The PDK used here is ASAP7 with modified .lib files: the timing, capacitance and power values were changed, while the .lef, .gds and wire RC files are unchanged. All results below are for the modified .lib, and differ from what the original PDK gives.

### config.mk
export PLATFORM = asap7
export DESIGN_NAME = dcache_mem_ctrl
export DESIGN_NICKNAME = d
export VERILOG_FILES = /design/src/rtl/dcache_mem_ctrl_pkg.sv /design/src/rtl/dcache_mem_ctrl_line_array.sv /design/src/rtl/dcache_mem_ctrl.sv
export SDC_FILE = /design/constraint.sdc
export NUM_CORES = 1
export LEC_CHECK = 0
export ABC_CLOCK_PERIOD_IN_PS = 570
export BUFFER_PORTS_ARGS = -buffer_cell BUFx2_ASAP7_75t_R
export CAP_MARGIN = 20
export CORE_MARGIN = 2.5
export CORE_UTILIZATION = 25
export CORNER = WC
export DETAILED_ROUTE_END_ITERATION = 10
export HOLD_SLACK_MARGIN = 3.0
export SLEW_MARGIN = 20
export SYNTH_ARGS = -nofsm -noshare
export SYNTH_HDL_FRONTEND = slang
export SYNTH_HIERARCHICAL = 1
export SYNTH_MINIMUM_KEEP_SIZE = 0
export SYNTH_SLANG_ARGS = --single-unit
export WC_NLDM_LIB_FILES = /design/modified/asap7sc7p5t_AO_RVT_SS_nldm_211120.lib /design/modified/asap7sc7p5t_INVBUF_RVT_SS_nldm_220122.lib /design/modified/asap7sc7p5t_OA_RVT_SS_nldm_211120.lib /design/modified/asap7sc7p5t_SIMPLE_RVT_SS_nldm_211120.lib /design/modified/asap7sc7p5t_SEQ_RVT_SS_nldm_220123.lib
### constraint.sdc
# times in ps, capacitances in fF
create_clock -name clk_i -period 570 [get_ports clk_i]
set_input_delay 57 -clock clk_i [delete_from_list [all_inputs] [get_ports clk_i]]
set_output_delay 57 -clock clk_i [all_outputs]
set_load 1 [all_outputs]
### src/rtl/dcache_mem_ctrl_pkg.sv
// Shared types and constants for the direct-mapped write-through data cache.
//  - default geometry (lines, index width, counter width)
//  - controller state encoding and backing-memory request payload
//  - LW/SW opcode constants shared with the pipeline decode
package dcache_mem_ctrl_pkg;

  localparam int unsigned ADDR_W    = 32;
  localparam int unsigned DATA_W    = 32;
  localparam int unsigned DEF_LINES = 4;
  localparam int unsigned DEF_IDX_W = 2;
  localparam int unsigned DEF_CNT_W = 16;

  localparam logic [6:0] OPC_LW = 7'b0000011;
  localparam logic [6:0] OPC_SW = 7'b0100011;

  typedef enum logic [1:0] {
    ST_IDLE    = 2'd0,
    ST_RD_REQ  = 2'd1,
    ST_RD_WAIT = 2'd2,
    ST_WR_REQ  = 2'd3
  } state_e;

  // Payload presented to the backing memory; held stable until accepted.
  typedef struct packed {
    logic              we;
    logic [ADDR_W-1:0] addr;
    logic [DATA_W-1:0] wdata;
  } mem_req_t;

  function automatic logic [ADDR_W-1:0] word_align(input logic [ADDR_W-1:0] a);
    return {a[ADDR_W-1:2], 2'b00};
  endfunction

endpackage

### src/rtl/dcache_mem_ctrl_line_array.sv
// Valid/tag/data storage for the direct-mapped cache.
//  clk_i, rst_ni      : clock, async active-low reset (clears valid bits only)
//  clear_all_i        : invalidate every line on the next edge (flush)
//  rd_idx_i           : combinational read port index
//  rd_valid_o/tag/data: contents of the indexed line
//  we_i, wr_*_i       : synchronous write of tag+data, sets the line valid
module dcache_mem_ctrl_line_array
  import dcache_mem_ctrl_pkg::*;
#(
  parameter int unsigned LINES = DEF_LINES,
  parameter int unsigned IDX_W = DEF_IDX_W,
  parameter int unsigned TAG_W = ADDR_W - DEF_IDX_W - 2
) (
  input  logic              clk_i,
  input  logic              rst_ni,
  input  logic              clear_all_i,
  input  logic [IDX_W-1:0]  rd_idx_i,
  output logic              rd_valid_o,
  output logic [TAG_W-1:0]  rd_tag_o,
  output logic [DATA_W-1:0] rd_data_o,
  input  logic              we_i,
  input  logic [IDX_W-1:0]  wr_idx_i,
  input  logic [TAG_W-1:0]  wr_tag_i,
  input  logic [DATA_W-1:0] wr_data_i
);

  logic [LINES-1:0]  valid_q;
  logic [TAG_W-1:0]  tag_q  [LINES];
  logic [DATA_W-1:0] data_q [LINES];

  // Valid bits: only state that needs reset; clear-all beats a write.
  always_ff @(posedge clk_i or negedge rst_ni) begin
    if (!rst_ni) begin
      valid_q <= '0;
    end else if (clear_all_i) begin
      valid_q <= '0;
    end else if (we_i) begin
      valid_q[wr_idx_i] <= 1'b1;
    end
  end

  // Tag/data payload, qualified by valid so no reset is needed.
  always_ff @(posedge clk_i) begin
    if (we_i) begin
      tag_q[wr_idx_i]  <= wr_tag_i;
      data_q[wr_idx_i] <= wr_data_i;
    end
  end

  assign rd_valid_o = valid_q[rd_idx_i];
  assign rd_tag_o   = tag_q[rd_idx_i];
  assign rd_data_o  = data_q[rd_idx_i];

endmodule

### src/rtl/dcache_mem_ctrl.sv
// Direct-mapped, write-through, no-write-allocate data cache with a blocking
// miss handler between the MEM stage and the backing data memory.
//  clk_i, rst_ni            : clock, async active-low reset
//  req_*_i / req_ready_o    : MEM-stage access; req_ready_o low stalls the pipe
//  resp_valid_o/rdata_o     : one-cycle completion pulse (rdata 0 for stores)
//  flush_i                  : invalidate all lines (acted on only when idle)
//  mem_*                    : backing memory request/response channel
//  hit_cnt_o / miss_cnt_o   : saturating load hit/miss counters
module dcache_mem_ctrl
  import dcache_mem_ctrl_pkg::*;
#(
  parameter int unsigned LINES = DEF_LINES,
  parameter int unsigned IDX_W = DEF_IDX_W,
  parameter int unsigned CNT_W = DEF_CNT_W
) (
  input  logic              clk_i,
  input  logic              rst_ni,
  input  logic              req_valid_i,
  output logic              req_ready_o,
  input  logic              req_write_i,
  input  logic [ADDR_W-1:0] req_addr_i,
  input  logic [DATA_W-1:0] req_wdata_i,
  output logic              resp_valid_o,
  output logic [DATA_W-1:0] resp_rdata_o,
  input  logic              flush_i,
  output logic              mem_req_valid_o,
  input  logic              mem_req_ready_i,
  output logic              mem_we_o,
  output logic [ADDR_W-1:0] mem_addr_o,
  output logic [DATA_W-1:0] mem_wdata_o,
  input  logic              mem_rvalid_i,
  input  logic [DATA_W-1:0] mem_rdata_i,
  output logic [CNT_W-1:0]  hit_cnt_o,
  output logic [CNT_W-1:0]  miss_cnt_o
);

  localparam int unsigned TAG_W = ADDR_W - IDX_W - 2;

  state_e            state_q, state_d;
  mem_req_t          mreq_q, mreq_d;
  logic              mreq_valid_q, mreq_valid_d;
  logic              resp_valid_q, resp_valid_d;
  logic [DATA_W-1:0] resp_rdata_q, resp_rdata_d;
  logic [CNT_W-1:0]  hit_q, hit_d;
  logic [CNT_W-1:0]  miss_q, miss_d;

  logic              accept_c;
  logic              hit_c;
  logic              fill_c;
  logic [IDX_W-1:0]  req_idx_c, fill_idx_c;
  logic [TAG_W-1:0]  req_tag_c, fill_tag_c;
  logic              line_valid_c;
  logic [TAG_W-1:0]  line_tag_c;
  logic [DATA_W-1:0] line_data_c;
  logic              arr_we_c, arr_clear_c;
  logic [IDX_W-1:0]  arr_idx_c;
  logic [TAG_W-1:0]  arr_tag_c;
  logic [DATA_W-1:0] arr_data_c;
  logic              unused_addr_lsb;

  // Byte offset within the word carries no information for word accesses.
  assign unused_addr_lsb = ^req_addr_i[1:0];

  assign req_idx_c  = req_addr_i[IDX_W+1:2];
  assign req_tag_c  = req_addr_i[ADDR_W-1:IDX_W+2];
  assign fill_idx_c = mreq_q.addr[IDX_W+1:2];
  assign fill_tag_c = mreq_q.addr[ADDR_W-1:IDX_W+2];

  assign req_ready_o = (state_q == ST_IDLE) && !flush_i;
  assign accept_c    = req_valid_i && req_ready_o;
  assign hit_c       = line_valid_c && (line_tag_c == req_tag_c);
  // Flush is a level; outside IDLE it is simply not looked at.
  assign arr_clear_c = flush_i && (state_q == ST_IDLE);

  dcache_mem_ctrl_line_array #(
    .LINES (LINES),
    .IDX_W (IDX_W),
    .TAG_W (TAG_W)
  ) u_lines (
    .clk_i       (clk_i),
    .rst_ni      (rst_ni),
    .clear_all_i (arr_clear_c),
    .rd_idx_i    (req_idx_c),
    .rd_valid_o  (line_valid_c),
    .rd_tag_o    (line_tag_c),
    .rd_data_o   (line_data_c),
    .we_i        (arr_we_c),
    .wr_idx_i    (arr_idx_c),
    .wr_tag_i    (arr_tag_c),
    .wr_data_i   (arr_data_c)
  );

  // Next-state, memory request, response and counter logic.
  always_comb begin
    state_d      = state_q;
    mreq_d       = mreq_q;
    mreq_valid_d = mreq_valid_q;
    resp_valid_d = 1'b0;
    resp_rdata_d = '0;
    hit_d        = hit_q;
    miss_d       = miss_q;
    fill_c       = 1'b0;
    arr_we_c     = 1'b0;
    arr_idx_c    = req_idx_c;
    arr_tag_c    = req_tag_c;
    arr_data_c   = req_wdata_i;

    case (state_q)
      ST_IDLE: begin
        if (accept_c) begin
          if (req_write_i) begin
            // Write-through; a store hit refreshes the line, a miss leaves it.
            mreq_d       = '{we: 1'b1, addr: word_align(req_addr_i), wdata: req_wdata_i};
            mreq_valid_d = 1'b1;
            arr_we_c     = hit_c;
            state_d      = ST_WR_REQ;
          end else if (hit_c) begin
            resp_valid_d = 1'b1;
            resp_rdata_d = line_data_c;
            if (hit_q != '1) hit_d = hit_q + CNT_W'(1);
          end else begin
            mreq_d       = '{we: 1'b0, addr: word_align(req_addr_i), wdata: '0};
            mreq_valid_d = 1'b1;
            if (miss_q != '1) miss_d = miss_q + CNT_W'(1);
            state_d      = ST_RD_REQ;
          end
        end
      end
      ST_RD_REQ: begin
        if (mem_req_ready_i) begin
          mreq_valid_d = 1'b0;
          // Data returning with the handshake completes the fill immediately.
          if (mem_rvalid_i) fill_c = 1'b1;
          else              state_d = ST_RD_WAIT;
        end
      end
      ST_RD_WAIT: begin
        if (mem_rvalid_i) fill_c = 1'b1;
      end
      ST_WR_REQ: begin
        if (mem_req_ready_i) begin
          mreq_valid_d = 1'b0;
          resp_valid_d = 1'b1;
          state_d      = ST_IDLE;
        end
      end
      default: state_d = ST_IDLE;
    endcase

    if (fill_c) begin
      arr_we_c     = 1'b1;
      arr_idx_c    = fill_idx_c;
      arr_tag_c    = fill_tag_c;
      arr_data_c   = mem_rdata_i;
      resp_valid_d = 1'b1;
      resp_rdata_d = mem_rdata_i;
      state_d      = ST_IDLE;
    end
  end

  // State and registered outputs.
  always_ff @(posedge clk_i or negedge rst_ni) begin
    if (!rst_ni) begin
      state_q      <= ST_IDLE;
      mreq_q       <= '0;
      mreq_valid_q <= 1'b0;
      resp_valid_q <= 1'b0;
      resp_rdata_q <= '0;
      hit_q        <= '0;
      miss_q       <= '0;
    end else begin
      state_q      <= state_d;
      mreq_q       <= mreq_d;
      mreq_valid_q <= mreq_valid_d;
      resp_valid_q <= resp_valid_d;
      resp_rdata_q <= resp_rdata_d;
      hit_q        <= hit_d;
      miss_q       <= miss_d;
    end
  end

  assign resp_valid_o    = resp_valid_q;
  assign resp_rdata_o    = resp_rdata_q;
  assign mem_req_valid_o = mreq_valid_q;
  assign mem_we_o        = mreq_q.we;
  assign mem_addr_o      = mreq_q.addr;
  assign mem_wdata_o     = mreq_q.wdata;
  assign hit_cnt_o       = hit_q;
  assign miss_cnt_o      = miss_q;

endmodule

### asap7_excerpts/config.mk
# Excerpt of asap7/config.mk
# The design's config.mk overrides what is set with ?=.
export DONT_USE_CELLS          = *x1p*_ASAP7* *xp*_ASAP7*
export DONT_USE_CELLS          += SDF* ICG*
export IO_PLACER_H             ?= M4
export IO_PLACER_V             ?= M5
export MIN_ROUTING_LAYER       ?= M2
export MIN_CLK_ROUTING_LAYER   ?= M4
export MAX_ROUTING_LAYER       ?= M7
### asap7_excerpts/tech.lef
# Excerpt of asap7/lef/asap7_tech_1x_201209.lef
LAYER M2
  TYPE ROUTING ;
  DIRECTION HORIZONTAL ;
  WIDTH 0.018 ;
  PITCH 0.045 0.036 ;
END M2
LAYER M3
  TYPE ROUTING ;
  DIRECTION VERTICAL ;
  PITCH 0.036 ;
  WIDTH 0.018 ;
END M3
LAYER M4
  TYPE ROUTING ;
  DIRECTION HORIZONTAL ;
  PITCH 0.048 ;
  WIDTH 0.024 ;
END M4
LAYER M5
  TYPE ROUTING ;
  DIRECTION VERTICAL ;
  PITCH 0.048 ;
  WIDTH 0.024 ;
END M5
LAYER M6
  TYPE ROUTING ;
  DIRECTION HORIZONTAL ;
  PITCH 0.064 ;
  WIDTH 0.032 ;
END M6
LAYER M7
  TYPE ROUTING ;
  DIRECTION VERTICAL ;
  PITCH 0.064 ;
  WIDTH 0.032 ;
  TYPE ROUTING ;
  DIRECTION VERTICAL ;
END M7
# Excerpt of asap7/lef/asap7sc7p5t_28_R_1x_220121a.lef
SITE asap7sc7p5t
  CLASS CORE ;
  SIZE 0.054 BY 0.270 ;
END asap7sc7p5t
### asap7_excerpts/setRC.tcl
# Excerpt of asap7/setRC.tcl
# Resistance in kohm and capacitance in fF, per um of wire. Final timing uses extracted values instead.
set_layer_rc -layer M2 -resistance 4.62311E-02 -capacitance 1.84542E-01
set_layer_rc -layer M3 -resistance 3.63251E-02 -capacitance 1.53955E-01
set_layer_rc -layer M4 -resistance 2.03083E-02 -capacitance 1.89434E-01
set_layer_rc -layer M5 -resistance 1.93005E-02 -capacitance 1.71593E-01
set_layer_rc -layer M6 -resistance 1.18619E-02 -capacitance 1.76146E-01
set_layer_rc -layer M7 -resistance 1.25311E-02 -capacitance 1.47030E-01
set_wire_rc -signal -resistance 3.23151E-02 -capacitance 1.73323E-01
set_wire_rc -clock -resistance 5.13971E-02 -capacitance 1.44549E-01
### asap7_excerpts/modified/cells.lib
/* modified .lib (not the original values) */
/* Excerpt of the modified library that the flow read. Cells: for some kinds of gate, the type with
   the most instances after synthesis. It also covers part of the worst setup path after layout.
   Some of that path's arcs have their delay table, with only the index points near the path's slews
   and loads. Where several tables fit an arc's edges, the slowest sets its delay; tables that set
   no delay on this path are left out. The other tables are samples, cut to their first index
   points. Units and nominal conditions, the same in each file, are given once. Other cells,
   attributes and tables are omitted. */
/* /design/modified/asap7sc7p5t_AO_RVT_SS_nldm_211120.lib (modified) */
library (asap7sc7p5t_AO_RVT_SS_nldm_211120) {
  delay_model : table_lookup;
  capacitive_load_unit (1,ff);
  leakage_power_unit : "1pW";
  time_unit : "1ps";
  voltage_unit : "1V";
  nom_voltage : 0.63;
  lu_table_template (delay_template_7x7_x1) {
    variable_1 : input_net_transition;
    variable_2 : total_output_net_capacitance;
  }
  power_lut_template (power_template_7x7_x1) {
    variable_1 : input_transition_time;
    variable_2 : total_output_net_capacitance;
  }
  cell (AO21x1_ASAP7_75t_R) {
    area : 0.08748;
    leakage_power () {
      value : 1420.06;
    }
    pin (Y) {
      direction : output;
      function : "(A1 * A2) + (B)";
      internal_power () {
        related_pin : "B";
        when : "(!A1 * !A2)";
        rise_power (power_template_7x7_x1) {
          index_1 ("5, 10, 20");
          index_2 ("0.72, 1.44");
          values ( \
            "0.0866958, 0.0895398", \
            "0.0841845, 0.0871386", \
            "0.0795672, 0.082181" \
          );
        }
      }
    }
    pin (A1) {
      direction : input;
      capacitance : 0.45791;
      rise_capacitance : 0.45791;
      fall_capacitance : 0.451283;
    }
    pin (A2) {
      direction : input;
      capacitance : 0.470144;
      rise_capacitance : 0.469932;
      fall_capacitance : 0.470144;
    }
    pin (B) {
      direction : input;
      capacitance : 0.470935;
      rise_capacitance : 0.467553;
      fall_capacitance : 0.470935;
    }
  }
  cell (AO21x2_ASAP7_75t_R) {
    area : 0.10206;
    pin (Y) {
      direction : output;
      function : "(A1 * A2) + (B)";
      timing () {
        related_pin : "A2";
        timing_sense : positive_unate;
        timing_type : combinational;
        cell_rise (delay_template_7x7_x1) {
          index_1 ("40, 80");
          index_2 ("1.44, 2.88, 5.76");
          values ( \
            "27.4936, 31.3689, 38.2006", \
            "34.0768, 38.0818, 45.0197" \
          );
        }
      }
    }
    pin (A1) {
      direction : input;
      capacitance : 0.458308;
      rise_capacitance : 0.458308;
      fall_capacitance : 0.452141;
    }
    pin (A2) {
      direction : input;
      capacitance : 0.471421;
      rise_capacitance : 0.471421;
      fall_capacitance : 0.471328;
    }
    pin (B) {
      direction : input;
      capacitance : 0.471956;
      rise_capacitance : 0.468615;
      fall_capacitance : 0.471956;
    }
  }
}
/* /design/modified/asap7sc7p5t_INVBUF_RVT_SS_nldm_220122.lib (modified) */
library (asap7sc7p5t_INVBUF_RVT_SS_nldm_211120) {
  lu_table_template (delay_template_7x7_x1) {
    variable_1 : input_net_transition;
    variable_2 : total_output_net_capacitance;
  }
  power_lut_template (power_template_7x7_x1) {
    variable_1 : input_transition_time;
    variable_2 : total_output_net_capacitance;
  }
  cell (BUFx2_ASAP7_75t_R) {
    area : 0.0729;
    leakage_power () {
      value : 1885.9;
    }
    pin (Y) {
      direction : output;
      function : "A";
      timing () {
        related_pin : "A";
        timing_sense : positive_unate;
        timing_type : combinational;
        cell_rise (delay_template_7x7_x1) {
          index_1 ("10, 20, 40, 80");
          index_2 ("1.44, 2.88");
          values ( \
            "19.2021, 23.0867", \
            "21.8248, 25.6744", \
            "26.7925, 30.657", \
            "34.2323, 38.2056" \
          );
        }
      }
      internal_power () {
        related_pin : "A";
        rise_power (power_template_7x7_x1) {
          index_1 ("5, 10");
          index_2 ("1.44, 2.88");
          values ( \
            "0.108178, 0.113105", \
            "0.106682, 0.111445" \
          );
        }
      }
    }
    pin (A) {
      direction : input;
      capacitance : 0.5065;
      rise_capacitance : 0.5065;
      fall_capacitance : 0.506375;
    }
  }
  cell (INVx1_ASAP7_75t_R) {
    area : 0.04374;
    leakage_power () {
      value : 509.154;
    }
    pin (Y) {
      direction : output;
      function : "!A";
      timing () {
        related_pin : "A";
        timing_sense : negative_unate;
        timing_type : combinational;
        cell_fall (delay_template_7x7_x1) {
          index_1 ("10, 20");
          index_2 ("0.72, 1.44, 2.88");
          values ( \
            "8.0308, 10.78, 16.4091", \
            "10.657, 13.8106, 19.407" \
          );
        }
      }
    }
    pin (A) {
      direction : input;
      capacitance : 0.515102;
      rise_capacitance : 0.515102;
      fall_capacitance : 0.51452;
    }
  }
}
/* /design/modified/asap7sc7p5t_OA_RVT_SS_nldm_211120.lib (modified) */
library (asap7sc7p5t_OA_RVT_SS_nldm_211120) {
  lu_table_template (delay_template_7x7_x1) {
    variable_1 : input_net_transition;
    variable_2 : total_output_net_capacitance;
  }
  cell (OA211x2_ASAP7_75t_R) {
    area : 0.11664;
    pin (Y) {
      direction : output;
      function : "(A1 * B * C) + (A2 * B * C)";
      timing () {
        related_pin : "B";
        timing_sense : positive_unate;
        timing_type : combinational;
        when : "(A1 * A2 * C)";
        cell_fall (delay_template_7x7_x1) {
          index_1 ("10, 20");
          index_2 ("1.44, 2.88, 5.76");
          values ( \
            "45.1262, 50.2932, 58.4124", \
            "47.7843, 52.9492, 61.0558" \
          );
        }
      }
    }
    pin (A1) {
      direction : input;
      capacitance : 0.343914;
      rise_capacitance : 0.342041;
      fall_capacitance : 0.343914;
    }
    pin (A2) {
      direction : input;
      capacitance : 0.365866;
      rise_capacitance : 0.365866;
      fall_capacitance : 0.365524;
    }
    pin (B) {
      direction : input;
      capacitance : 0.277356;
      rise_capacitance : 0.277356;
      fall_capacitance : 0.273551;
    }
    pin (C) {
      direction : input;
      capacitance : 0.285119;
      rise_capacitance : 0.285119;
      fall_capacitance : 0.279884;
    }
  }
  cell (OA21x2_ASAP7_75t_R) {
    area : 0.10206;
    leakage_power () {
      value : 1397.58;
    }
    pin (Y) {
      direction : output;
      function : "(A1 * B) + (A2 * B)";
    }
    pin (A1) {
      direction : input;
      capacitance : 0.389884;
      rise_capacitance : 0.386332;
      fall_capacitance : 0.389884;
    }
    pin (A2) {
      direction : input;
      capacitance : 0.412622;
      rise_capacitance : 0.412622;
      fall_capacitance : 0.41203;
    }
    pin (B) {
      direction : input;
      capacitance : 0.404022;
      rise_capacitance : 0.404022;
      fall_capacitance : 0.399416;
    }
  }
}
/* /design/modified/asap7sc7p5t_SIMPLE_RVT_SS_nldm_211120.lib (modified) */
library (asap7sc7p5t_SIMPLE_RVT_SS_nldm_211120) {
  lu_table_template (delay_template_7x7_x1) {
    variable_1 : input_net_transition;
    variable_2 : total_output_net_capacitance;
  }
  cell (AND3x1_ASAP7_75t_R) {
    area : 0.08748;
    pin (Y) {
      direction : output;
      function : "(A * B * C)";
      timing () {
        related_pin : "C";
        timing_sense : positive_unate;
        timing_type : combinational;
        cell_rise (delay_template_7x7_x1) {
          index_1 ("20, 40");
          index_2 ("1.44, 2.88, 5.76");
          values ( \
            "49.3945, 61.0709, 82.7062", \
            "53.7244, 65.3769, 87.0149" \
          );
        }
      }
    }
    pin (A) {
      direction : input;
      capacitance : 0.411501;
      rise_capacitance : 0.410285;
      fall_capacitance : 0.411501;
    }
    pin (B) {
      direction : input;
      capacitance : 0.38335;
      rise_capacitance : 0.38335;
      fall_capacitance : 0.376488;
    }
    pin (C) {
      direction : input;
      capacitance : 0.382757;
      rise_capacitance : 0.382757;
      fall_capacitance : 0.374569;
    }
  }
  cell (AND4x1_ASAP7_75t_R) {
    area : 0.10206;
    leakage_power () {
      value : 1383.4;
    }
    pin (Y) {
      direction : output;
      function : "(A * B * C * D)";
    }
    pin (A) {
      direction : input;
      capacitance : 0.414796;
      rise_capacitance : 0.414302;
      fall_capacitance : 0.414796;
    }
    pin (B) {
      direction : input;
      capacitance : 0.383206;
      rise_capacitance : 0.383206;
      fall_capacitance : 0.376599;
    }
    pin (C) {
      direction : input;
      capacitance : 0.380482;
      rise_capacitance : 0.380482;
      fall_capacitance : 0.372726;
    }
    pin (D) {
      direction : input;
      capacitance : 0.394861;
      rise_capacitance : 0.394861;
      fall_capacitance : 0.386101;
    }
  }
  cell (NAND2x1_ASAP7_75t_R) {
    area : 0.08748;
    leakage_power () {
      value : 1030.1;
    }
    pin (Y) {
      direction : output;
      function : "(!A) + (!B)";
      timing () {
        related_pin : "A";
        timing_sense : negative_unate;
        timing_type : combinational;
        cell_fall (delay_template_7x7_x1) {
          index_1 ("10, 20, 40, 80");
          index_2 ("0.72, 1.44, 2.88");
          values ( \
            "13.3557, 16.937, 23.9941", \
            "16.2978, 20.098, 27.2022", \
            "20.3422, 24.8967, 32.9773", \
            "25.8915, 31.9079, 41.826" \
          );
        }
      }
    }
    pin (A) {
      direction : input;
      capacitance : 1.02664;
      rise_capacitance : 1.02664;
      fall_capacitance : 0.990586;
    }
    pin (B) {
      direction : input;
      capacitance : 1.02613;
      rise_capacitance : 1.02603;
      fall_capacitance : 1.02613;
    }
  }
  cell (NOR2x1_ASAP7_75t_R) {
    area : 0.08748;
    leakage_power () {
      value : 838.569;
    }
    pin (Y) {
      direction : output;
      function : "(!A * !B)";
    }
    pin (A) {
      direction : input;
      capacitance : 0.968411;
      rise_capacitance : 0.940485;
      fall_capacitance : 0.968411;
    }
    pin (B) {
      direction : input;
      capacitance : 0.984324;
      rise_capacitance : 0.984324;
      fall_capacitance : 0.982549;
    }
  }
  cell (NOR3x1_ASAP7_75t_R) {
    area : 0.16038;
    pin (Y) {
      direction : output;
      function : "(!A * !B * !C)";
      timing () {
        related_pin : "C";
        timing_sense : negative_unate;
        timing_type : combinational;
        cell_rise (delay_template_7x7_x1) {
          index_1 ("10, 20, 40, 80");
          index_2 ("0.72, 1.44, 2.88");
          values ( \
            "14.2753, 17.7476, 24.6157", \
            "16.1914, 19.6825, 26.5439", \
            "18.8526, 22.6651, 29.705", \
            "21.8353, 26.2829, 34.3117" \
          );
        }
      }
    }
    pin (A) {
      direction : input;
      capacitance : 1.27375;
      rise_capacitance : 1.27375;
      fall_capacitance : 1.26891;
    }
    pin (B) {
      direction : input;
      capacitance : 1.23471;
      rise_capacitance : 1.19769;
      fall_capacitance : 1.23471;
    }
    pin (C) {
      direction : input;
      capacitance : 1.18824;
      rise_capacitance : 1.14397;
      fall_capacitance : 1.18824;
    }
  }
  cell (OR3x1_ASAP7_75t_R) {
    area : 0.08748;
    leakage_power () {
      value : 1382;
    }
    pin (Y) {
      direction : output;
      function : "(A) + (B) + (C)";
      timing () {
        related_pin : "C";
        timing_sense : positive_unate;
        timing_type : combinational;
        cell_fall (delay_template_7x7_x1) {
          index_1 ("5, 10, 20, 40");
          index_2 ("1.44, 2.88, 5.76");
          values ( \
            "37.4665, 44.4211, 56.3471", \
            "38.3558, 45.3231, 57.2493", \
            "39.8943, 46.8462, 58.7664", \
            "42.7164, 49.6446, 61.5941" \
          );
        }
      }
    }
    pin (A) {
      direction : input;
      capacitance : 0.499753;
      rise_capacitance : 0.499753;
      fall_capacitance : 0.499079;
    }
    pin (B) {
      direction : input;
      capacitance : 0.464922;
      rise_capacitance : 0.458921;
      fall_capacitance : 0.464922;
    }
    pin (C) {
      direction : input;
      capacitance : 0.465396;
      rise_capacitance : 0.457266;
      fall_capacitance : 0.465396;
    }
  }
  cell (TIEHIx1_ASAP7_75t_R) {
    area : 0.04374;
    leakage_power () {
      value : 0.699682;
    }
    pin (H) {
      direction : output;
      function : "1";
    }
  }
  cell (XNOR2x2_ASAP7_75t_R) {
    area : 0.16038;
    leakage_power () {
      value : 2623.97;
    }
    pin (Y) {
      direction : output;
      function : "(A * B) + (!A * !B)";
      timing () {
        related_pin : "A";
        timing_sense : negative_unate;
        timing_type : combinational;
        when : "!B";
        cell_rise (delay_template_7x7_x1) {
          index_1 ("10, 20");
          index_2 ("1.44, 2.88, 5.76");
          values ( \
            "38.5816, 43.0876, 51.3681", \
            "40.7328, 45.2467, 53.5386" \
          );
        }
      }
    }
    pin (A) {
      direction : input;
      capacitance : 0.857081;
      rise_capacitance : 0.856308;
      fall_capacitance : 0.857081;
    }
    pin (B) {
      direction : input;
      capacitance : 0.815851;
      rise_capacitance : 0.815851;
      fall_capacitance : 0.734966;
    }
  }
}
/* /design/modified/asap7sc7p5t_SEQ_RVT_SS_nldm_220123.lib (modified) */
library (asap7sc7p5t_SEQ_RVT_SS_nldm_220123) {
  lu_table_template (delay_template_7x7) {
    variable_1 : input_net_transition;
    variable_2 : total_output_net_capacitance;
  }
  power_lut_template (passive_power_template_7x1) {
    variable_1 : input_transition_time;
  }
  cell (DFFHQNx1_ASAP7_75t_R) {
    area : 0.2916;
    leakage_power () {
      value : 3274.17;
    }
    pin (QN) {
      direction : output;
      function : "IQN";
      timing () {
        related_pin : "CLK";
        timing_sense : non_unate;
        timing_type : rising_edge;
        cell_rise (delay_template_7x7) {
          index_1 ("10, 20, 40");
          index_2 ("1.44, 2.88, 5.76");
          values ( \
            "54.8355, 63.5981, 78.3734", \
            "57.4083, 66.1676, 80.9487", \
            "62.167, 70.9261, 85.7045" \
          );
        }
      }
    }
    pin (CLK) {
      direction : input;
      capacitance : 0.415373;
      rise_capacitance : 0.415307;
      fall_capacitance : 0.415373;
      internal_power () {
        when : "(!D * !QN)";
        fall_power (passive_power_template_7x1) {
          index_1 ("5, 10");
          values ( \
            "0.374581, 0.372835" \
          );
        }
      }
    }
    pin (D) {
      direction : input;
      capacitance : 0.487995;
      rise_capacitance : 0.487995;
      fall_capacitance : 0.482351;
    }
    ff (IQN,IQNN) {
      clocked_on : "CLK";
      next_state : "!D";
    }
  }
}
(results with the modified .lib)
Word-level counts from Yosys, hierarchy flattened
Memory sizes are Yosys's and may differ from the RTL's.
Index checks and enable logic that the tools add are counted.
{"block": "word_totals", "reg_bits": 137, "wordCells": 95, "mem_bits_rw": 240, "input_bits": 103, "mem_count": 2}
{"block": "op_classes", "n_reduce_logical": 16, "n_eq_ne": 15, "n_mux": 44, "n_addsub": 2, "order_cmp": 3, "bitwise_logic": 3}
{"name": "u_lines.data_q", "words": 4, "width": 32, "rd": 1, "rd_ports_with_merged_regs": 0, "write_ports": 1, "line_no": "dcache_mem_ctrl_line_array.sv:29", "source": "logic [DATA_W-1:0] data_q [LINES];"}
{"name": "u_lines.tag_q", "words": 4, "width": 28, "rd": 1, "rd_ports_with_merged_regs": 0, "write_ports": 1, "line_no": "dcache_mem_ctrl_line_array.sv:28", "source": "logic [TAG_W-1:0] tag_q [LINES];"}
{"operator": "$mux W32", "count": 6}
{"operator": "$mux W65", "count": 2}
{"operator": "$add A16 B1 Y16 const B", "count": 2}
{"operator": "$ne A16 B16 Y1 const B", "count": 2}
{"operator": "$eq A28 B28 Y1", "count": 1}
{"operator": "$mux W28", "count": 1}
{"operator": "$mux W1", "count": 19}
{"operator": "$mux W2", "count": 8}
{"operator": "$ne A3 B3 Y1 const B", "count": 5}
{"operator": "$reduce_and A5 Y1", "count": 2}
{"operator": "$mux W4", "count": 2}
{"operator": "$lt A2 B3 Y1 const B", "count": 2}
{"operator": "$pmux W1 S2", "count": 3}
{"operator": "$pmux W2 S3", "count": 1}
{"operator": "$reduce_and A6 Y1", "count": 1}
{"operator": "$logic_and A1 B1 Y1", "count": 5}
{"operator": "$eq A2 B2 Y1 const B", "count": 2}
{"operator": "$ne A2 B2 Y1 const B", "count": 2}
{"operator": "$ne A4 B4 Y1 const B", "count": 1}
{"operator": "$or A4 B4 Y4", "count": 1}
{"operator": "$reduce_and A4 Y1", "count": 1}
{"operator": "$reduce_bool A2 Y1", "count": 2}
{"operator": "$reduce_bool A4 Y1", "count": 1}
{"operator": "$reduce_and A3 Y1", "count": 1}
{"operator": "9 further kinds", "count": 10}

Logic depth before layout (Yosys ltp)
{"block": "logic_depth", "word_depth": 11, "mapped_depth": 18, "mapped_depth_nobuf": 12}

By module
Netlist, hierarchy kept.
{"module": "dcache_mem_ctrl_line_array", "area_each_um2": 169.653, "seq_area_each_um2": 71.500, "cells_per_inst": 1411, "n_inst": 1}
{"module": "dcache_mem_ctrl", "area_each_um2": 108.781, "seq_area_each_um2": 49.659, "cells_per_inst": 830, "n_inst": 1}

Worst setup path after synthesis
No wires, ideal clock.
{"block": "synth_timing", "path_type": "input to register", "startpoint": "input port req_addr_i[3]", "endpoint": "register u_lines.valid_q[1]", "t_arrival_ps": 557.2, "stages": 17, "setup_slack_ps": -9.8, "path_buffers": 5, "cell_sequence": "BUFx3 > BUFx3 > BUFx4f > NAND2x1 > OA21x2 > AO21x1 > XNOR2x1 > AND4x1 > NAND2x1 > NOR3x1 > AND3x1 > AO21x1 > NAND2x2 > NOR2x1 > BUFx2 > OA21x2 > BUFx2"}
{"block": "synth_via", "elab_chain_cells": 8}
{"item": "start, declared", "line_no": "dcache_mem_ctrl.sv:21", "source": "input logic [ADDR_W-1:0] req_addr_i,"}
{"item": "$mem_v2 Z4 W28"}
{"item": "net line_tag_c[24]", "line_no": "dcache_mem_ctrl.sv:53", "source": "logic [TAG_W-1:0] line_tag_c;"}
{"item": "$eq A28 B28 Y1", "line_no": "dcache_mem_ctrl.sv:71", "source": "assign hit_c = line_valid_c && (line_tag_c == req_tag_c);"}
{"item": "$logic_and A1 B1 Y1", "line_no": "dcache_mem_ctrl.sv:71"}
{"item": "$mux W1", "line_no": "dcache_mem_ctrl.sv:111", "source": "if (req_write_i) begin"}
{"item": "$mux W1", "line_no": "dcache_mem_ctrl.sv:110", "source": "if (accept_c) begin"}
{"item": "$mux W1", "line_no": "dcache_mem_ctrl.sv:108", "source": "case (state_q)"}
{"item": "$mux W1", "line_no": "dcache_mem_ctrl.sv:150", "source": "if (fill_c) begin"}
{"item": "net arr_we_c", "line_no": "dcache_mem_ctrl.sv:55", "source": "logic arr_we_c, arr_clear_c;"}
{"item": "$reduce_bool A2 Y1 (no source line)"}
{"item": "end signal, assigned", "line_no": "dcache_mem_ctrl_line_array.sv:34", "source": "valid_q <= '0;"}
{"item": "end signal, assigned", "line_no": "dcache_mem_ctrl_line_array.sv:36", "source": "valid_q <= '0;"}
{"item": "end signal, assigned by index", "line_no": "dcache_mem_ctrl_line_array.sv:38", "source": "valid_q[wr_idx_i] <= 1'b1;"}
{"item": "end, declared", "line_no": "dcache_mem_ctrl_line_array.sv:27", "source": "logic [LINES-1:0] valid_q;"}
The timed path passes the listed nets, and every way through them passes these cells. The select of a mux whose other input is x is not followed.
A chain may end at the register's enable or synchronous reset.

Worst setup path in the final report
{"block": "layout_timing", "startpoint": "memory u_lines/tag_q[3][11] in the netlist's numbering", "endpoint": "memory u_lines.data_q[0][3]"}
{"block": "layout_via", "elab_chain_cells": 9}
{"item": "start, declared", "line_no": "dcache_mem_ctrl_line_array.sv:28"}
{"item": "$mem_v2 Z4 W28"}
{"item": "net line_tag_c[11]", "line_no": "dcache_mem_ctrl.sv:53"}
{"item": "$eq A28 B28 Y1", "line_no": "dcache_mem_ctrl.sv:71"}
{"item": "$logic_and A1 B1 Y1", "line_no": "dcache_mem_ctrl.sv:71"}
{"item": "$mux W1", "line_no": "dcache_mem_ctrl.sv:111"}
{"item": "$mux W1", "line_no": "dcache_mem_ctrl.sv:110"}
{"item": "$mux W1", "line_no": "dcache_mem_ctrl.sv:108"}
{"item": "$mux W1", "line_no": "dcache_mem_ctrl.sv:150"}
{"item": "net arr_we_c", "line_no": "dcache_mem_ctrl.sv:55"}
{"item": "$mux W1", "line_no": "dcache_mem_ctrl_line_array.sv:44", "source": "if (we_i) begin"}
{"item": "$mux W1 (not written as such)", "line_no": "dcache_mem_ctrl_line_array.sv:46", "source": "data_q[wr_idx_i] <= wr_data_i;"}
{"item": "end, declared", "line_no": "dcache_mem_ctrl_line_array.sv:29"}
The timed path passes the listed nets, and every way through them passes these cells.

Use of the excerpt's cells after synthesis
{"cell": "AO21x1", "count": 350, "total_area_um2": 30.618}
{"cell": "INVx1", "count": 349, "total_area_um2": 15.265}
{"cell": "BUFx2", "count": 241, "total_area_um2": 17.569}
{"cell": "DFFHQNx1", "count": 240, "total_area_um2": 69.984}
{"cell": "NAND2x1", "count": 141, "total_area_um2": 12.335}
{"cell": "OA21x2", "count": 139, "total_area_um2": 14.186}
{"cell": "AND4x1", "count": 128, "total_area_um2": 13.064}
{"cell": "NOR2x1", "count": 118, "total_area_um2": 10.323}
{"cell": "AND3x1", "count": 79, "total_area_um2": 6.911}
{"cell": "OR3x1", "count": 74, "total_area_um2": 6.474}
{"cell": "OA211x2", "count": 61, "total_area_um2": 7.115}
{"cell": "XNOR2x2", "count": 28, "total_area_um2": 4.491}
{"cell": "AO21x2", "count": 7, "total_area_um2": 0.714}
{"cell": "TIEHIx1", "count": 2, "total_area_um2": 0.087}
{"cell": "NOR3x1", "count": 1, "total_area_um2": 0.160}
{"cell": "other types (29)", "count": 283, "total_area_um2": 69.138}
{"cell": "all cells", "count": 2241, "total_area_um2": 278.434}

Slew, load and delay along the final worst setup path
With extracted wires. A load is pins plus wire; the timer also models wire resistance, so a delay can differ from the table's value at that load.
{"block": "layout_launch", "path_type": "register to register", "launch_clk_at_ps": 101.2}
{"cell": "DFFHQNx1", "arc": "CLK -> QN", "edges": "rise -> rise", "input_wire_delay_ps": 0.0, "in_slew_ps": 17.3, "load_cap_fF": 2.02, "arc_delay_ps": 60.2}
{"cell": "NAND2x1", "arc": "A -> Y", "edges": "rise -> fall", "input_wire_delay_ps": 0.1, "in_slew_ps": 33.2, "load_cap_fF": 0.52, "arc_delay_ps": 17.7}
{"cell": "OA211x2", "arc": "B -> Y", "edges": "fall -> fall", "input_wire_delay_ps": 0.1, "in_slew_ps": 13.9, "load_cap_fF": 0.56, "arc_delay_ps": 43.0}
{"cell": "AO21x1", "arc": "B -> Y", "edges": "fall -> fall", "input_wire_delay_ps": 0.0, "in_slew_ps": 16.5, "load_cap_fF": 0.89, "arc_delay_ps": 23.9}
{"cell": "XNOR2x2", "arc": "A -> Y", "edges": "fall -> rise", "input_wire_delay_ps": 0.0, "in_slew_ps": 11.4, "load_cap_fF": 0.82, "arc_delay_ps": 36.9}
{"cell": "AND3x1", "arc": "B -> Y", "edges": "rise -> rise", "input_wire_delay_ps": 0.1, "in_slew_ps": 13.1, "load_cap_fF": 2.42, "arc_delay_ps": 55.1}
{"cell": "NAND2x1", "arc": "A -> Y", "edges": "rise -> fall", "input_wire_delay_ps": 0.4, "in_slew_ps": 50.2, "load_cap_fF": 1.26, "arc_delay_ps": 25.4}
{"cell": "NOR3x1", "arc": "C -> Y", "edges": "fall -> rise", "input_wire_delay_ps": 0.1, "in_slew_ps": 26.4, "load_cap_fF": 1.23, "arc_delay_ps": 19.5}
{"cell": "AND3x1", "arc": "C -> Y", "edges": "rise -> rise", "input_wire_delay_ps": 0.1, "in_slew_ps": 24.8, "load_cap_fF": 2.08, "arc_delay_ps": 55.5}
{"cell": "AO21x2", "arc": "A2 -> Y", "edges": "rise -> rise", "input_wire_delay_ps": 0.5, "in_slew_ps": 45.0, "load_cap_fF": 5.05, "arc_delay_ps": 37.2}
{"cell": "BUFx2", "arc": "A -> Y", "edges": "rise -> rise", "input_wire_delay_ps": 0.3, "in_slew_ps": 30.6, "load_cap_fF": 1.20, "arc_delay_ps": 23.8}
{"cell": "INVx1", "arc": "A -> Y", "edges": "rise -> fall", "input_wire_delay_ps": 0.0, "in_slew_ps": 11.1, "load_cap_fF": 1.17, "arc_delay_ps": 10.0}
{"cell": "OR3x1", "arc": "C -> Y", "edges": "fall -> fall", "input_wire_delay_ps": 0.1, "in_slew_ps": 12.1, "load_cap_fF": 4.92, "arc_delay_ps": 53.9}
{"cell": "BUFx6f", "arc": "A -> Y", "edges": "fall -> fall", "input_wire_delay_ps": 0.3, "in_slew_ps": 49.9, "load_cap_fF": 20.38, "arc_delay_ps": 35.1}
{"cell": "AO21x1", "arc": "A2 -> Y", "edges": "fall -> fall", "input_wire_delay_ps": 10.0, "in_slew_ps": 46.4, "load_cap_fF": 0.57, "arc_delay_ps": 26.3}
{"block": "layout_capture", "t_arrival_ps": 637.1, "required_time_ps": 656.5, "setup_slack_ps": 19.3}

(results with the modified .lib)
==> metrics.csv <==
stage;metric;value;unit
global_routing;grt_max_degree;91;
sta;relSlewSlack;0.369;
floorplanning;rows;122;
setup_path;worstSetupPathType;reg2reg;
setup_path;r2r_start;u_lines/tag_q[3][11]$_DFFE_PP_;
sta;fin_worst_skew;14.1;ps
sta;max_freq;1820;MHz
global_routing;grt_usage;0.0607;
floorplanning;die_h;38.4;µm
drt;wl_m3;3.78;mm
setup_path;crit_family;simple AND/OR/NAND/NOR gates;
synth;ys_seq_elements;375;
power;power.density;7120;nW/µm²
floorplanning;io_pins;235;
setup_path;cp.required;656;ps
floorplanning;core_area;1100;µm²
clocking;cts_buffer_depth;3;
power;irDropWorstVdd;2090;µV
global_routing;grt_pass1_wl;11.2;mm
drt;first_pass_iters;5;
synth;synthFlopType;DFFHQNx1;
flow_run;max_cap_violations;0;
synth;yosysWarnings;33;
sta;rsz0062_at_grt;false;
layout;multiInputGateArea;119;µm²
setup_path;slowest_stage;DFFHQNx1;
worst_hold_path;hp-class;in2async;
setup_path;cpPeakStageDelay;60;ps
placement;dpl.cell_count;2724;
synth;avgSynthCellArea;0.124;µm²
sta;period_needed;551;ps
drt;num_vias;20400;
drt;wirelength;7.77;mm
clocking;cts_buffers;24;
synth;yosys.cell_types.count;44;
drt;routedWlPerCell;2.69;µm
clocking;cts_tree;done;
drt;top_layer;M5;
layout;layout.cells.non_filler;2887;
synth;netlist_area;278;µm²
global_routing;grt_pass1_vias;18300;
drt;viasPerCell;7.06;
drt;ant_nets;0;
placement;place_ws;-27.2;ps
layout;area.sequential;121;µm²
floorplanning;die-area;1470;µm²
clocking;htreeDepth;1;
drt;drtIter0Drc;415;
placement;hpwl;5.36;mm
clocking;path_clk_slew;17;ps
clocking;cts.sinks;375;
setup_path;crit_path_start_kind;flip-flop;
synth;syn-instance-count;2241;
layout;syn_to_final_growth;14.4;%
placement;portBuffers;230;
global_routing;grt.overflow.total;0;
clocking;clk_latency;102;ps
setup_path;path_cells;NAND2x1 > OA211x2 > AO21x1 > XNOR2x2 > AND3x1 > NAND2x1 > NOR3x1 > AND3x1 > AO21x2 > BUFx2 > INVx1 > OR3x1 > BUFx6f > AO21x1;
sta;setup_violations;0;
setup_path;arrival;637;ps
sta;slew_viol_final;0;
setup_path;path_buf_inv;3;
sta;tightest_slew;202;ps
layout;layout_common_cells;BUFx2, INVx1, AO21x1;
layout;fin_nets;2666;
synth;yosysSeqAreaShare;0.435;
floorplanning;die_w;38.4;µm
clocking;cts_root_buf;BUFx8;
sta;setup_ws;19.3;ps
floorplanning;initial_core_util;0.254;
drt;drc_errors;0;
run_status;status;finished clean;
synth;synthArstFlopShare;0.360;
setup_path;end_kind;flip-flop;
placement;gp_congestion;0.549;
layout;drive_above_1_share;0.293;
sta;fin_crit_sh;0.966;
setup_path;crit_fanout;22;
layout;final_common_cell;BUFx2;
drt;wirelength_m2;3.03;mm
layout;diodes;0;
drt;m4WireLength;600;µm
layout;fillers;5082;
power;power.leakage;3240;nW
setup_path;cp-startpoint;u_lines/tag_q[3][11]$_DFFE_PP_;
sta;hold_viol;0;
## power by group
group,leakage [nW],internal [mW],switching (mW)
combinational,1960,0.480,0.364
clock,219,0.229,0.231
sequential,1070,0.835,0.126
total,3240,1.54,0.721
## final cells by class
class | count | share of cell area
tie | 137 | 0.0188
inverter | 349 | 0.0481
clock inverter | 9 | 0.00563
sequential | 375 | 0.380
tap | 306 | 0.0280
multi-input combinational | 1229 | 0.375
clock buffer | 35 | 0.0298
timing repair buffer | 447 | 0.114
## final timing paths
path | slack, ps | endpoint | depth (start not counted)
max | 19 | u_lines/data_q[0][3]$_DFFE_PP_ | 14
min | 5 | mem_addr_o[19]$_DFFE_PN0P_ | 2
max reg2reg | 19 | u_lines/data_q[0][3]$_DFFE_PP_ | 14
min reg2reg | 56 | u_lines/valid_q[0]$_DFFE_PN0P_ | 1
max in group asynchronous | 412 | u_lines/valid_q[1]$_DFFE_PN0P_ | 3
min in group clk_i | 9 | mem_wdata_o[0]$_DFFE_PN0P_ | 3
## stage by stage
stage               power (mW)  setup TNS (ps)  cell area (µm²)  utilization  hold WS [ps]
floorplan                 1.72               0              284            -          37.2
global placement          1.81           -2250              298        0.272          54.8
detailed placement        1.81           -2978              298        0.272          56.4
CTS                       2.28               0              318        0.290          3.01
global route              2.36               0              319        0.290          3.23
finish                    2.27               0              319        0.290          4.64
## sequential cells by signal, summed over array words and instances (netlist names)
name / count
miss_cnt_o: 16
u_lines/data_q: 128
u_lines/valid_q: 4
mem_we_o: 1
mem_addr_o: 30
resp_rdata_o: 32
resp_valid_o: 1
mem_wdata_o: 32
u_lines/tag_q: 112
state_q: 2
hit_cnt_o: 16
mem_req_valid_o: 1
## cell usage after synthesis, types with 2 or more instances
cell	n	area [µm²]
AO22x1	6	0.787
DFFHQNx1	240	70.0
AND3x2	2	0.204
OA22x2	5	0.729
OR3x1	74	6.47
XNOR2x1	7	1.22
NAND2x1	141	12.3
OR4x1	13	1.33
INVx1	349	15.3
NOR2x1	118	10.3
AND2x2	5	0.437
BUFx4f	9	1.05
AO21x1	350	30.6
AOI22x1	3	0.437
AND4x1	128	13.1
OA222x2	3	0.525
BUFx2	241	17.6
TIEHIx1	2	0.0875
DFFASRHQNx1	135	51.2
BUFx12f	4	1.05
XNOR2x2	28	4.49
OA21x2	139	14.2
AO21x2	7	0.714
AND3x1	79	6.91
OR5x1	6	0.700
OA211x2	61	7.12
OR2x2	2	0.175
AOI21x1	5	0.583
BUFx3	30	2.62
AO32x1	32	3.73
OAI21x1	4	0.467
## timing repair
item,CTS,global route
gates resized for setup,0,1
hold buffers,117,1
setup buffers,0,0
endpoints found under the setup margin,0,6
endpoints found under the hold margin,139,1
## cells by family after synthesis
logic type / synth area share
flops: 0.435
simple gates: 0.190
xor+xnor: 0.0211
compound gates: 0.218
buf+inv: 0.135
other cells: 0.000471
## per-layer routing
metal | global-route usage | vias to the layer above
M2 | 0.134 | 11300
M3 | 0.127 | 976
M6 | 0 | 0
M7 | 0 | -
M1 | - | 7832
M5 | 0.0176 | 0
M4 | 0.0163 | 236
No activity file was read; power rests on OpenSTA's default activity.
